**src/rtl/sevenseg_capture.sv**
```systemverilog
// Seven-segment bus monitor: settles each anode slot, decodes the lit glyph back to hex per digit.
// Define SEVENSEG_CAPTURE_DP_EN to also capture the decimal point per digit.
module sevenseg_capture #(
    parameter int unsigned NDIG   = 6,
    parameter int unsigned STABLE = 4
) (
    input  logic                clk,
    input  logic                rst_n,
    input  logic [7:0]          an_n,
    input  logic [6:0]          segs_n,
    input  logic                dp_n,
    output logic [4*NDIG-1:0]   digits,
    output logic [NDIG-1:0]     dps,
    output logic [NDIG-1:0]     digit_ok,
    output logic                frame_valid,
    output logic                err
);

`ifdef SEVENSEG_CAPTURE_DP_EN
    localparam int unsigned BW = 16;
`else
    localparam int unsigned BW = 15;
`endif

    logic [BW-1:0] bus;
    logic [BW-1:0] s1_q, s2_q;

`ifdef SEVENSEG_CAPTURE_DP_EN
    assign bus = {an_n, segs_n, dp_n};
`else
    assign bus = {an_n, segs_n};
    logic unused_dp_n;
    assign unused_dp_n = dp_n;
`endif

    always_ff @(posedge clk or negedge rst_n) begin
        if (!rst_n) begin
            s1_q <= '1;
            s2_q <= '1;
        end else begin
            s1_q <= bus;
            s2_q <= s1_q;
        end
    end

    // s1 vs s2 is the next-cycle view of s2 vs its delayed copy, so the counter
    // clears on the same edge the new value lands in s2.
    logic [7:0] cnt_q, cnt_d;
    logic       capture;

    always_comb begin
        cnt_d   = cnt_q;
        capture = 1'b0;
        if (s1_q != s2_q) begin
            cnt_d = '0;
        end else if (cnt_q < 8'(STABLE)) begin
            cnt_d   = cnt_q + 8'd1;
            capture = (cnt_q == 8'(STABLE - 1));
        end
    end

    always_ff @(posedge clk or negedge rst_n) begin
        if (!rst_n) begin
            cnt_q <= '0;
        end else begin
            cnt_q <= cnt_d;
        end
    end

    // Returns {legal, value}; unknown patterns decode to {0, 0}.
    function automatic logic [4:0] decode(input logic [6:0] p);
        case (p)
            7'h3F:   return {1'b1, 4'h0};
            7'h06:   return {1'b1, 4'h1};
            7'h5B:   return {1'b1, 4'h2};
            7'h4F:   return {1'b1, 4'h3};
            7'h66:   return {1'b1, 4'h4};
            7'h6D:   return {1'b1, 4'h5};
            7'h7D:   return {1'b1, 4'h6};
            7'h07:   return {1'b1, 4'h7};
            7'h7F:   return {1'b1, 4'h8};
            7'h6F:   return {1'b1, 4'h9};
            7'h77:   return {1'b1, 4'hA};
            7'h7C:   return {1'b1, 4'hB};
            7'h39:   return {1'b1, 4'hC};
            7'h5E:   return {1'b1, 4'hD};
            7'h79:   return {1'b1, 4'hE};
            7'h71:   return {1'b1, 4'hF};
            default: return 5'h00;
        endcase
    endfunction

    logic [7:0]      low;
    logic [6:0]      pat;
    logic [4:0]      glyph;
    logic [3:0]      nlow;
    logic            single, multi;
    logic [NDIG-1:0] sel;

    assign low   = ~s2_q[BW-1 -: 8];
    assign pat   = ~s2_q[BW-9 -: 7];
    assign glyph = decode(pat);

    always_comb begin
        nlow = '0;
        for (int i = 0; i < 8; i++) begin
            nlow = nlow + {3'b000, low[i]};
        end
    end

    assign single = (nlow == 4'd1);
    assign multi  = (nlow > 4'd1);
    // A single low anode at index >= NDIG falls outside the slice and selects nothing.
    assign sel    = (capture && single) ? low[NDIG-1:0] : '0;

    logic [4*NDIG-1:0] digits_q, digits_d;
    logic [NDIG-1:0]   ok_q, ok_d;
    logic [NDIG-1:0]   seen_q, seen_d, seen_upd;
    logic              frame_q, frame_d;
    logic              err_q, err_d;

    assign seen_upd = seen_q | sel;

    always_comb begin
        digits_d = digits_q;
        ok_d     = ok_q;
        seen_d   = seen_q;
        frame_d  = 1'b0;
        err_d    = err_q | (capture & multi);
        for (int i = 0; i < NDIG; i++) begin
            if (sel[i]) begin
                digits_d[4*i +: 4] = glyph[3:0];
                ok_d[i]            = glyph[4];
            end
        end
        if (|sel) begin
            // The completing capture closes the frame and is not carried into the next one.
            if (&seen_upd) begin
                frame_d = 1'b1;
                seen_d  = '0;
            end else begin
                seen_d = seen_upd;
            end
        end
    end

    always_ff @(posedge clk or negedge rst_n) begin
        if (!rst_n) begin
            digits_q <= '0;
            ok_q     <= '0;
            seen_q   <= '0;
            frame_q  <= 1'b0;
            err_q    <= 1'b0;
        end else begin
            digits_q <= digits_d;
            ok_q     <= ok_d;
            seen_q   <= seen_d;
            frame_q  <= frame_d;
            err_q    <= err_d;
        end
    end

`ifdef SEVENSEG_CAPTURE_DP_EN
    logic [NDIG-1:0] dps_q;

    always_ff @(posedge clk or negedge rst_n) begin
        if (!rst_n) begin
            dps_q <= '0;
        end else begin
            for (int i = 0; i < NDIG; i++) begin
                if (sel[i]) begin
                    dps_q[i] <= ~s2_q[0];
                end
            end
        end
    end

    assign dps = dps_q;
`else
    assign dps = '0;
`endif

    assign digits      = digits_q;
    assign digit_ok    = ok_q;
    assign frame_valid = frame_q;
    assign err         = err_q;

endmodule

```
**config.mk**
```make
export PLATFORM = asap7
export DESIGN_NAME = sevenseg_capture
export DESIGN_NICKNAME = d
export VERILOG_FILES = /design/src/rtl/sevenseg_capture.sv
export SDC_FILE = /design/constraint.sdc
export NUM_CORES = 1
export LEC_CHECK = 0
export BUFFER_PORTS_ARGS = -buffer_cell BUFx2_ASAP7_75t_R
export CORE_UTILIZATION = 38
export CORNER = BC
export DETAILED_ROUTE_END_ITERATION = 10
export MAX_ROUTING_LAYER = M5
export PLACE_DENSITY = 0.62
export SLEW_MARGIN = 20
export SYNTH_ARGS = -nofsm -noshare
export SYNTH_HDL_FRONTEND = slang
export SYNTH_SLANG_ARGS = --single-unit
```
**constraint.sdc**
```tcl
# times in ps, capacitances in fF
create_clock -name clk -period 330 [get_ports clk]
set_clock_uncertainty 20 [all_clocks]
set_input_delay 33 -clock clk [delete_from_list [all_inputs] [get_ports clk]]
set_output_delay 33 -clock clk [all_outputs]
set_load 5 [all_outputs]
```
==> results list, run 1 <==
- Setup total negative slack: 0 ps
- Input and output buffers added on the ports amount to 48.
- In the final layout, the share of cells above drive strength 1 is 40.9%.
- Portion of the post-synthesis area used by sequential elements: 53.5%
- Syn. warnings: 1
* Y dimension of the die: 13.9 µm
* Run status: complete, no violations
* Core outline area: 138 µm²
- Power per unit of standard cell area: 8050 nW/µm²
* Reg-to-reg setup timing slack: 7 ps
* Basic-gate share of the synthesized area counting and, or, nand and nor cells: 16.3%
- Post-synth top flop: DFFASRHQNx1_ASAP7_75t_R
* Upper clock frequency limit: 3090 MHz
* Std-Cell Rows: 43
- DR DRC count: 0
- Synth cell types: 34
* Routed wire length per instance: 1.52 µm
- VDD sags by at most 0.00319 V.
* Per-instance average area after synthesis: 0.154 µm²
- At the worst endpoint, the required time is 354 ps.
* Critical Path Source: s2_q[7]
- Leakage: 35.2 nW
- The worst setup path is launched from a flip-flop.
* Logic depth of the worst register-to-register path: 9
- Fillers: 702
- Number of buffers created by CTS: 9
- Data arrival at the endpoint of the critical path: 347 ps
- In this run the horizontal extent of the chip is 13.9 µm.
- Vias per inst: 5.62
- The first detailed-routing pass took 4 iterations.
- By instance count, the leading cell after synthesis is DFFASRHQNx1_ASAP7_75t_R.
- Post-route cell area: 69.8 µm²
- Summing internal, switching and leakage power gives 561 µW.
* Clock slew at the register clock pins of the worst setup and hold paths: 19 ps
- Endpoint class of the critical path: flip-flop
* Post-synthesis xor/xnor area fraction: 6.66%
- Worst-margin pin slew: 165 ps
- Ranking of synthesized cells by area: DFFASRHQNx1_ASAP7_75t_R, OA21x2_ASAP7_75t_R, INVx1_ASAP7_75t_R, NAND2x1_ASAP7_75t_R, XOR2x2_ASAP7_75t_R
- Largest family of logic cells by synthesized area: simple AND/OR/NAND/NOR gates
- Pin count of the biggest net entering global routing: 43
* Area share of the largest cell type after synthesis: 53.5%
- Measured against its own limit, the worst slew margin works out to 48.6%.
- Detailed Route Iter0 Violations: 45
- After global routing the overflow that remains totals 0.
* Max-slew violations: 0
* Number of top-level pins: 56
- Routed vias: 3621
- HPWL after detailed placement: 652 µm
- TritonCTS built the clock tree.
- The count of cells in the finished layout, fillers not included, comes to 644.
* Floorplan die area: 193 µm²
- The via count of the first global-routing pass came to 3481.
- Gpl congestion: 0.601
- Cell area after synthesis: 53.9 µm²
* Overall Global Routing Usage: 8.58%
- After synthesis the netlist holds a flip-flop and latch count of 76.
- Area growth from synthesis to layout: 29.5%
- Summing the areas of all fa, ha and maj instances in the mapped netlist gives 0.866% of the synthesized area.
* Post-detailed-route count of antenna-violating nets: 0
* Reg2Reg Launch Point: s2_q[7]
- FF-to-FF End: seen_q[2]
- The H-tree was split into 3 levels.
* Sink Count: 76
* Synth area leader: DFFASRHQNx1_ASAP7_75t_R
* Clock Root Buffer: BUFx4_ASAP7_75t_R
- In the synthesized netlist, the cells that appear most often are DFFASRHQNx1_ASAP7_75t_R, INVx1_ASAP7_75t_R, OA21x2_ASAP7_75t_R, NAND2x1_ASAP7_75t_R, XOR2x2_ASAP7_75t_R.
- Dividing the final minimum period by the clock period gives 98.0%.
- Finish-stage setup viols: 0
* Nets: 572
- In this run the worst path has a maximum fanout of 7.
- The first global-routing pass estimated 1.62 mm of wire.
- Number of diodes: 0
- Counting tap cells, the placed design contains a total of 563 instances.
- The clock reaches the later pin of the worst-skew pair after 48 ps.
- For this run, asynchronously set or reset flops after synthesis account for 100%.
- The clock passes through at most 2 buffers.
- The count of final hold-check violations came to 0.
- Min Tclk post-route: 323 ps
* Hold/Removal Path Class: input pin to async pin
* Maximum capacitance violations: 0
* Post-placement cell area: 63.2 µm²
- Initial cell density of the core: 39.1%
- Synthesized netlist cell count: 351
- The synthesized netlist devotes 12.9% of its cell area to compound gates.
- Detailed-route wire length: 977 µm
* Class of the most critical setup path: flip-flop to flip-flop
kinds of logic (layout without fill, tap and decap cells):
family	after synthesis	count (layout)
flip-flops	76	76
AND/OR/NAND/NOR	94	95
buffers and inverters	92	218
other	2	82
AO/OA/AOI/OAI	62	62
adder cells (fa/ha/maj)	3	3
XOR/XNOR	22	22
worst max path at each step:
| stage | endpoint | cells past startpoint |
|---|---|---|
| finish | seen_q[2] | 9 |
| global route | seen_q[2] | 9 |
| CTS | seen_q[5] | 9 |
| detailed placement | seen_q[5] | 9 |
| global placement | seen_q[5] | 9 |
| floorplan | digits[18] | 10 |
sequential cells by signal, summed over array words and instances (netlist names):
| signal | cells |
|---|---|
| s2_q | 15 |
| err | 1 |
| seen_q | 6 |
| s1_q | 15 |
| digits | 24 |
| digit_ok | 6 |
| frame_valid | 1 |
| cnt_q | 8 |
metal layers:
metal,GRT usage (%),vias to the layer above,wire [µm]
M2,13.4,1991,367
M3,13.4,174,488
M5,3.02,0,41
M6,-,0,0
M7,-,-,0
M4,2.48,41,81
M1,-,1415,-
per-stage QoR:
stage	setup slack (ps)	hold WS [ps]	utilization, %
floorplan	0.673	-12.8	-
global placement	1.39	14.0	45.8
detailed placement	-0.368	14.1	45.8
CTS	3.52	3.76	50.5
global route	-0.204	2.67	50.6
finish	6.69	2.43	50.6
cells in the final DEF, fill, tap and decap left out, drive strengths merged, types with 2 or more instances in the layout:
master / n
INV: 76
BUF: 142
DFFASRHQN: 76
NOR2: 11
TIELO: 6
AND3: 8
NAND2: 32
MAJ: 2
OR5: 4
OA211: 2
XNOR2: 6
OA21: 34
AND4: 5
XOR2: 16
TIEHI: 76
OR4: 13
AO21: 11
AOI21: 7
OA31: 5
OR2: 3
OR3: 8
AND2: 10
OAI21: 2
repair_timing:
action,4_1_cts,5_1_grt
cloned,1,0
pin swaps,2,8
hold buffers,61,0
resized for setup,0,4
hold endpoints to repair,19,0
setup buffers,3,0
setup endpoints to repair,15,14
where the power goes:
group / internal (mW) / leakage [nW] / switching [mW]
sequential: 0.227 / 8.14 / 0.00678
combinational: 0.0493 / 25.8 / 0.0516
clock: 0.0989 / 1.27 / 0.128
cell type report:
type,instances,area [µm²],share of cell area (%)
clock buffer,11,1.22,1.76
clock inverter,5,0.423,0.606
inverter,71,3.11,4.45
multi-input combinational,182,20.0,28.6
sequential,76,28.8,41.3
tap,86,2.51,3.59
tie,82,3.59,5.14
timing repair buffer,131,10.2,14.6
worst max-delay path: stages (launching register included):
cell and delay [ps]:
DFFASRHQNx1_ASAP7_75t_R 51, FAx1_ASAP7_75t_R 45, XNOR2x2_ASAP7_75t_R 27, XNOR2x2_ASAP7_75t_R 27, MAJx2_ASAP7_75t_R 21, OR3x2_ASAP7_75t_R 32
BUFx3_ASAP7_75t_R 17, OA31x2_ASAP7_75t_R 16, OR4x2_ASAP7_75t_R 41, OA21x2_ASAP7_75t_R 21
(Power assumes the default switching activity.)
==> run 2, diff against run 1 <==
CORE_ASPECT_RATIO = 0.8   (was unset)
==> run 2 against run 1 <==
Against the previous run:
- cell area shrank 0.17%
- core utilization shrank 0.79 points
- setup slack gained 0.69 ps
- first-iteration DRC count grew 71%
- routed wire length grew 1.3%
- clock-buffer cell count grew 1
- hold slack lost 1.1 ps
- fmax grew 0.21%
- combinational power is essentially flat
- sequential share of layout area grew 0.069 points
- largest power group is now clock
==> results list, run 2 (synthesis results as in run 1) <==
* Worst slew margin relative to its limit: 47.7%
- Number of flip-flops in the largest register: 24
- Max-slew violations: 0
- STA classifies the critical path endpoint as a flip-flop.
- Commonest cells after routing, fill and taps aside: BUFx2_ASAP7_75t_R, DFFASRHQNx1_ASAP7_75t_R, TIEHIx1_ASAP7_75t_R
- After detailed routing, the number of remaining DRC violations is 0.
* FF-to-FF End: seen_q[0]
- X dimension of the die: 15.3 µm
- Critical Path Start Type: flip-flop
* Leakage: 35.0 nW
- Reg2Reg Launch Point: s2_q[7]
- The count of final hold-check violations was 0.
* Class of the most critical setup path: flip-flop to flip-flop
- STA puts the critical path data required time at 353 ps.
- Of the available clock period, the critical path in the final layout requires 97.8%.
* Count of buffers inserted at the top-level ports: 48
- In the final layout, the share of cells above drive strength 1 is 41.0%.
- The number of cells on the worst reg-to-reg path is 10.
- Overall Global Routing Usage: 8.46%
- Counting along the longest clock path gives a buffer depth of 2.
- Hold is met by 1.32 ps.
* M2 routed wirelength after detailed routing: 412 µm
* Peak fanout along the critical path: 7
- The HPWL after detailed placement is 686 µm.
- Hold/Removal Path Class: input pin to async pin
- The first detailed-routing pass took 2 iterations.
* Upper clock frequency limit: 3100 MHz
- Routed wire length per instance: 1.55 µm
- In the final layout, the multi-input gates occupy 20.0 µm².
* Finish-stage setup viols: 0
* Min Tclk post-route: 323 ps
- Number of top-level pins: 56
* Initial cell density of the core: 38.5%
- The detailed router placed 3636 vias in this run.
- Area growth from synthesis to layout: 29.3%
- Power per unit of standard cell area: 8480 nW/µm²
* Clock tree from TritonCTS: built
- The H-tree generated during clock tree synthesis spans 3 levels.
* Total congestion overflow after global routing: 0
* Clock Root Buffer: BUFx4_ASAP7_75t_R
- Wire segments on M3 add up to 478 µm in the final route.
- Number of buffers created by CTS: 9
- After the first detailed-routing iteration, the DRC count stood at 77.
* Vias per inst: 5.71
* Footprint of the flip-flops and latches: 28.8 µm²
* Sink Count: 76
* Most frequent standard cell in the layout excluding fill and tap cells: BUFx2_ASAP7_75t_R
- Nets: 573
* Y dimension of the die: 12.7 µm
- Data arrives at the worst endpoint at 346 ps.
- Fillers: 717
- The via count of the first global-routing pass came to 3412.
- Wire length of the first global-routing pass: 1.62 mm
- The floorplan step defined a core boundary enclosing 140 µm².
- For the final routed database, the setup TNS stands at 0 ps.
* Worst-margin pin slew: 167 ps
- Maximum capacitance violations: 0
- The congestion estimate from routability-driven global placement came to 0.627.
* Std-Cell Rows: 39
- Post-detailed-route count of antenna-violating nets: 0
- Number of diodes: 0
- Pin count of the biggest net entering global routing: 43
- Clock latency on the worst-skew pair, taken at its later pin, is 48 ps.
- For this block, the routed nets add up to 990 µm of wire.
- Routed wire length on M4: 76 µm
- The run finished with clean final reports.
- The worst-case IR drop observed on VDD is 0.00329 V.
- Clock slew at the register clock pins of the worst setup and hold paths: 18 ps
- Setup repair after global routing could not meet its margin everywhere.
- The die covers 194 µm².
- Reg-to-reg setup timing slack: 7 ps
## run 2: changes by cell type in the layout (fill, tap and decap cells not counted), sizes merged
cell	delta
BUF	+2
INV	-1
## run 2: final cells by class
cell class,count,area share [%]
Sequential cell,76,41.4
Multi-Input combinational cell,182,28.7
Timing Repair Buffer,132,14.4
Tie cell,82,5.15
Clock inverter,4,0.502
Inverter,71,4.46
Clock buffer,12,2.24
Tap cell,78,3.26
## run 2: power by group
group | total [mW] | switching [mW] | internal (mW)
clock network | 0.254 | 0.127 | 0.127
registers | 0.233 | 0.00646 | 0.226
logic | 0.104 | 0.0526 | 0.0510
## run 2: per-stage QoR
stage | utilization, % | total power, mW | instance area [µm²] | setup slack (ps) | cells
after CTS | 49.7 | 0.593 | 69.5 | 2.68 | 636
after floorplan | - | 0.305 | 57.5 | 0.673 | 431
after detailed placement | 45.1 | 0.325 | 63.1 | 2.82 | 558
final | 49.8 | 0.591 | 69.7 | 7.38 | 637
after global placement | 45.1 | 0.324 | 63.1 | 4.61 | 558
after global routing | 49.8 | 0.611 | 69.7 | -3.02 | 637
## run 2: worst max-delay path, cell delays in order (launching register included)
cell and delay [ps]:
DFFASRHQNx1_ASAP7_75t_R 51, FAx1_ASAP7_75t_R 34, BUFx3_ASAP7_75t_R 18, XNOR2x2_ASAP7_75t_R 21
XNOR2x2_ASAP7_75t_R 26, MAJx2_ASAP7_75t_R 21, OR3x2_ASAP7_75t_R 30, BUFx3_ASAP7_75t_R 18
OA31x2_ASAP7_75t_R 17, OR4x2_ASAP7_75t_R 41, OA21x2_ASAP7_75t_R 21
## run 2: per-layer routing
layer	global-route usage [%]	vias to the layer above	part of all wire [%]
M4	2.60	30	7.7
M6	-	0	0
M3	12.7	166	48
M5	1.67	0	2.4
M2	15.0	2024	42
M1	-	1416	-
M7	-	-	0
## run 2: how the worst max path moves through the flow
stage	start	to	slack [ps]	depth (start not counted)
after floorplan	s2_q[7]	digits[18]	0.7	10
after detailed placement	s2_q[7]	digit_ok[0]	3	8
after CTS	s2_q[8]	seen_q[0]	3	10
after global routing	s2_q[7]	digit_ok[1]	-3	9
final	s2_q[7]	seen_q[0]	7	10
after global placement	s2_q[7]	digit_ok[0]	5	8
## run 2: what timing repair did
item,CTS,global route
endpoints found under the hold margin,19,0
hold buffers,61,0
gates cloned,0,1
setup endpoints to repair,9,30
pin swaps,1,3
setup buffers,1,0
resized for setup,0,3
==> run 3, diff against run 2 <==
BUFFER_PORTS_ARGS = unset   (was -buffer_cell BUFx2_ASAP7_75t_R)
DONT_BUFFER_PORTS = 1   (was unset)
PLACE_DENSITY = 0.59   (was 0.62)
RECOVER_POWER = 25   (was unset)
==> run 3 against run 2 <==
Against the previous run:
- via count is 3.4% lower
- cell area is 3.0% lower
- setup slack worse by 1.7 ps
- sequential share of layout area is 1.3 points higher
- register-to-register slack worse by 2 ps
- core utilization is 1.5 points lower
- combinational power hardly changed
- global-route usage is 0.26 points higher
==> results list, run 3 (synthesis results as in run 1) <==
- The run finished with clean final reports.
* Commonest cells after routing, fill and taps aside: BUFx2_ASAP7_75t_R, DFFASRHQNx1_ASAP7_75t_R, TIEHIx1_ASAP7_75t_R
* Fraction of power spent switching nets: 30.4%
- The max-slew violation count was 0.
- After global routing the overflow that remains totals 0.
* Upper clock frequency limit: 3080 MHz
* Initial cell density of the core: 38.5%
* Routed vias: 3513
- In this run the tightest slew margin relative to its limit is 51.3%.
* Number of global-route vias before repair: 3424
- The worst register-to-register path begins at s2_q[7].
- Max clock buf depth: 2
- Clock insertion delay at the later pin of the skew report: 47 ps
- Worst hold slack: 10.4 ps
- Share of the clock period used by the worst path: 98.3%
* Wire length of the first global-routing pass: 1.65 mm
- Across every metal layer, demand over resource in global routing totals 8.72%.
- In the final layout, the share of cells above drive strength 1 is 37.1%.
- The clock network is responsible for 42.9% of the overall power.
- The H-tree generated during clock tree synthesis spans 3 levels.
- Data arrives at the worst endpoint at 347 ps.
- Min Tclk post-route: 324 ps
* Routed wire length per instance: 1.64 µm
- Endpoint class of the critical path: flip-flop
- Setup violations remaining at the end of the flow were counted as 0.
- Vias per inst: 5.79
- Data on the critical path is required at its endpoint by 353 ps.
* Net switching power figure: 180 µW
* Length of the first detailed-routing pass in iterations: 4
- Hold/Removal Path Class: input pin to flip-flop
- Number of diodes: 0
* Worst-margin pin slew: 156 ps
- Core outline area: 140 µm²
* Post-placement cell area: 59.5 µm²
- Along the worst path, the maximum fanout reaches 7.
- Leakage: 33.0 nW
* Share of total power in combinational logic: 17.7%
- Class of the most critical setup path: flip-flop to flip-flop
- Timing analysis after detailed placement gives a worst setup slack of -2.51 ps.
* Std-Cell Rows: 39
- Critical Path Start Type: flip-flop
* Startpoint of the lowest-slack hold path: an_n[3]
- The first routing iteration left 135 violations.
- Number of buffers created by CTS: 9
- DR DRC count: 0
* Number of flip-flops in the largest register: 24
- The tool flagged a number of max-cap violations equal to 0.
* Critical Path Source: s2_q[7]
* Post-detailed-route count of antenna-violating nets: 0
- The root buffer cell chosen for the clock tree is BUFx4_ASAP7_75t_R.
- Count of buffers inserted at the top-level ports: 0
* Final setup slack of the worst path: 5.73 ps
- Routability-driven placement finished with a final weighted congestion of 0.615.
- Peak VDD IR: 0.00265 V
- After clock tree synthesis, the clock-pin slew on the worst setup and hold paths is 18 ps.
* HPWL after detailed placement: 648 µm
- X dimension of the die: 15.3 µm
- Floorplan die area: 194 µm²
* Power share of the sequential group: 39.4%
- Most frequent standard cell in the layout excluding fill and tap cells: BUFx2_ASAP7_75t_R
- For this design the top-level I/O count stands at 56.
- For this run, the post-layout net count is 543.
- Clock tree from TritonCTS: built
* RSZ-0062 raised after global routing: true
- Internal cell power: 412 µW
- Pin count of the biggest net entering global routing: 47
- The die is 12.7 µm tall.
* Sink Count: 76
* Worst hold path cell count: 5
- Power spread over the standard cell area amounts to 8760 nW/µm².
- Count of endpoints failing hold in the final timing report: 0
* Area growth from synthesis to layout: 25.4%
- The routed design has 998 µm of wire.
- After routing the design area is 67.6 µm².
- The worst register-to-register path has a depth of 10.
[run 3: changes by cell type in the layout (fill, tap and decap cells not counted), sizes merged]
cell	delta
BUF	-28
INV	-2
[run 3: worst max-delay path, stage by stage (launching register included)]
cell and delay [ps]:
DFFASRHQNx1_ASAP7_75t_R 51, FAx1_ASAP7_75t_R 34, BUFx3_ASAP7_75t_R 18, XNOR2x2_ASAP7_75t_R 21, XNOR2x2_ASAP7_75t_R 27, MAJx2_ASAP7_75t_R 21
OR3x2_ASAP7_75t_R 32, BUFx6f_ASAP7_75t_R 18, OA31x2_ASAP7_75t_R 16, OR4x2_ASAP7_75t_R 41, OA21x2_ASAP7_75t_R 21
[run 3: final cells by class]
class / instances / area (µm²)
clock inverter: 2 / 0.175
inverter: 71 / 3.11
sequential: 76 / 28.8
tie: 82 / 3.59
multi-input combinational: 182 / 19.9
timing repair buffer: 102 / 7.96
tap: 78 / 2.27
clock buffer: 14 / 1.75
fill: 702 / 72.3
[run 3: timing repair]
| item | 4_1_cts | 5_1_grt |
|---|---|---|
| pin swaps | 2 | 6 |
| hold endpoints to repair | 91 | 0 |
| hold buffers | 80 | 0 |
| gates cloned | 1 | 0 |
| setup buffers | 2 | 0 |
| setup endpoints to repair | 13 | 10 |
[run 3: power groups by stage]
stage                     Combinational, mW  Clock [mW]  Sequential, mW
after floorplan                      0.0657           0           0.239
after global placement               0.0716           0           0.239
after detailed placement             0.0721           0           0.240
after CTS                             0.103       0.257           0.233
after global routing                  0.110       0.269           0.233
final                                 0.105       0.254           0.233
[run 3: path summary, 6_finish.rpt]
path	slack [ps]	to
min in group asynchronous	39	s2_q[9]
max reg2reg	6	seen_q[1]
min reg2reg	17	s2_q[1]
max in group asynchronous	159	digits[2]
max	6	seen_q[1]
min	10	s1_q[10]
[run 3: per-stage QoR]
stage / utilization [%] / std cells / setup TNS (ps) / total power, mW
finish: 48.3 / 607 / 0 / 0.592
global route: 48.3 / 607 / -0.607 / 0.612
CTS: 48.3 / 607 / 0 / 0.594
detailed placement: 42.5 / 508 / -13.7 / 0.312
global placement: 42.5 / 508 / 0 / 0.311
floorplan: - / 431 / 0 / 0.305
[run 3: layer usage]
layer | routed length (µm) | track usage (%)
M2 | 395 | 15.1
M3 | 487 | 13.0
M4 | 85 | 2.81
M5 | 30 | 2.07
M6 | 0 | -
M7 | 0 | -
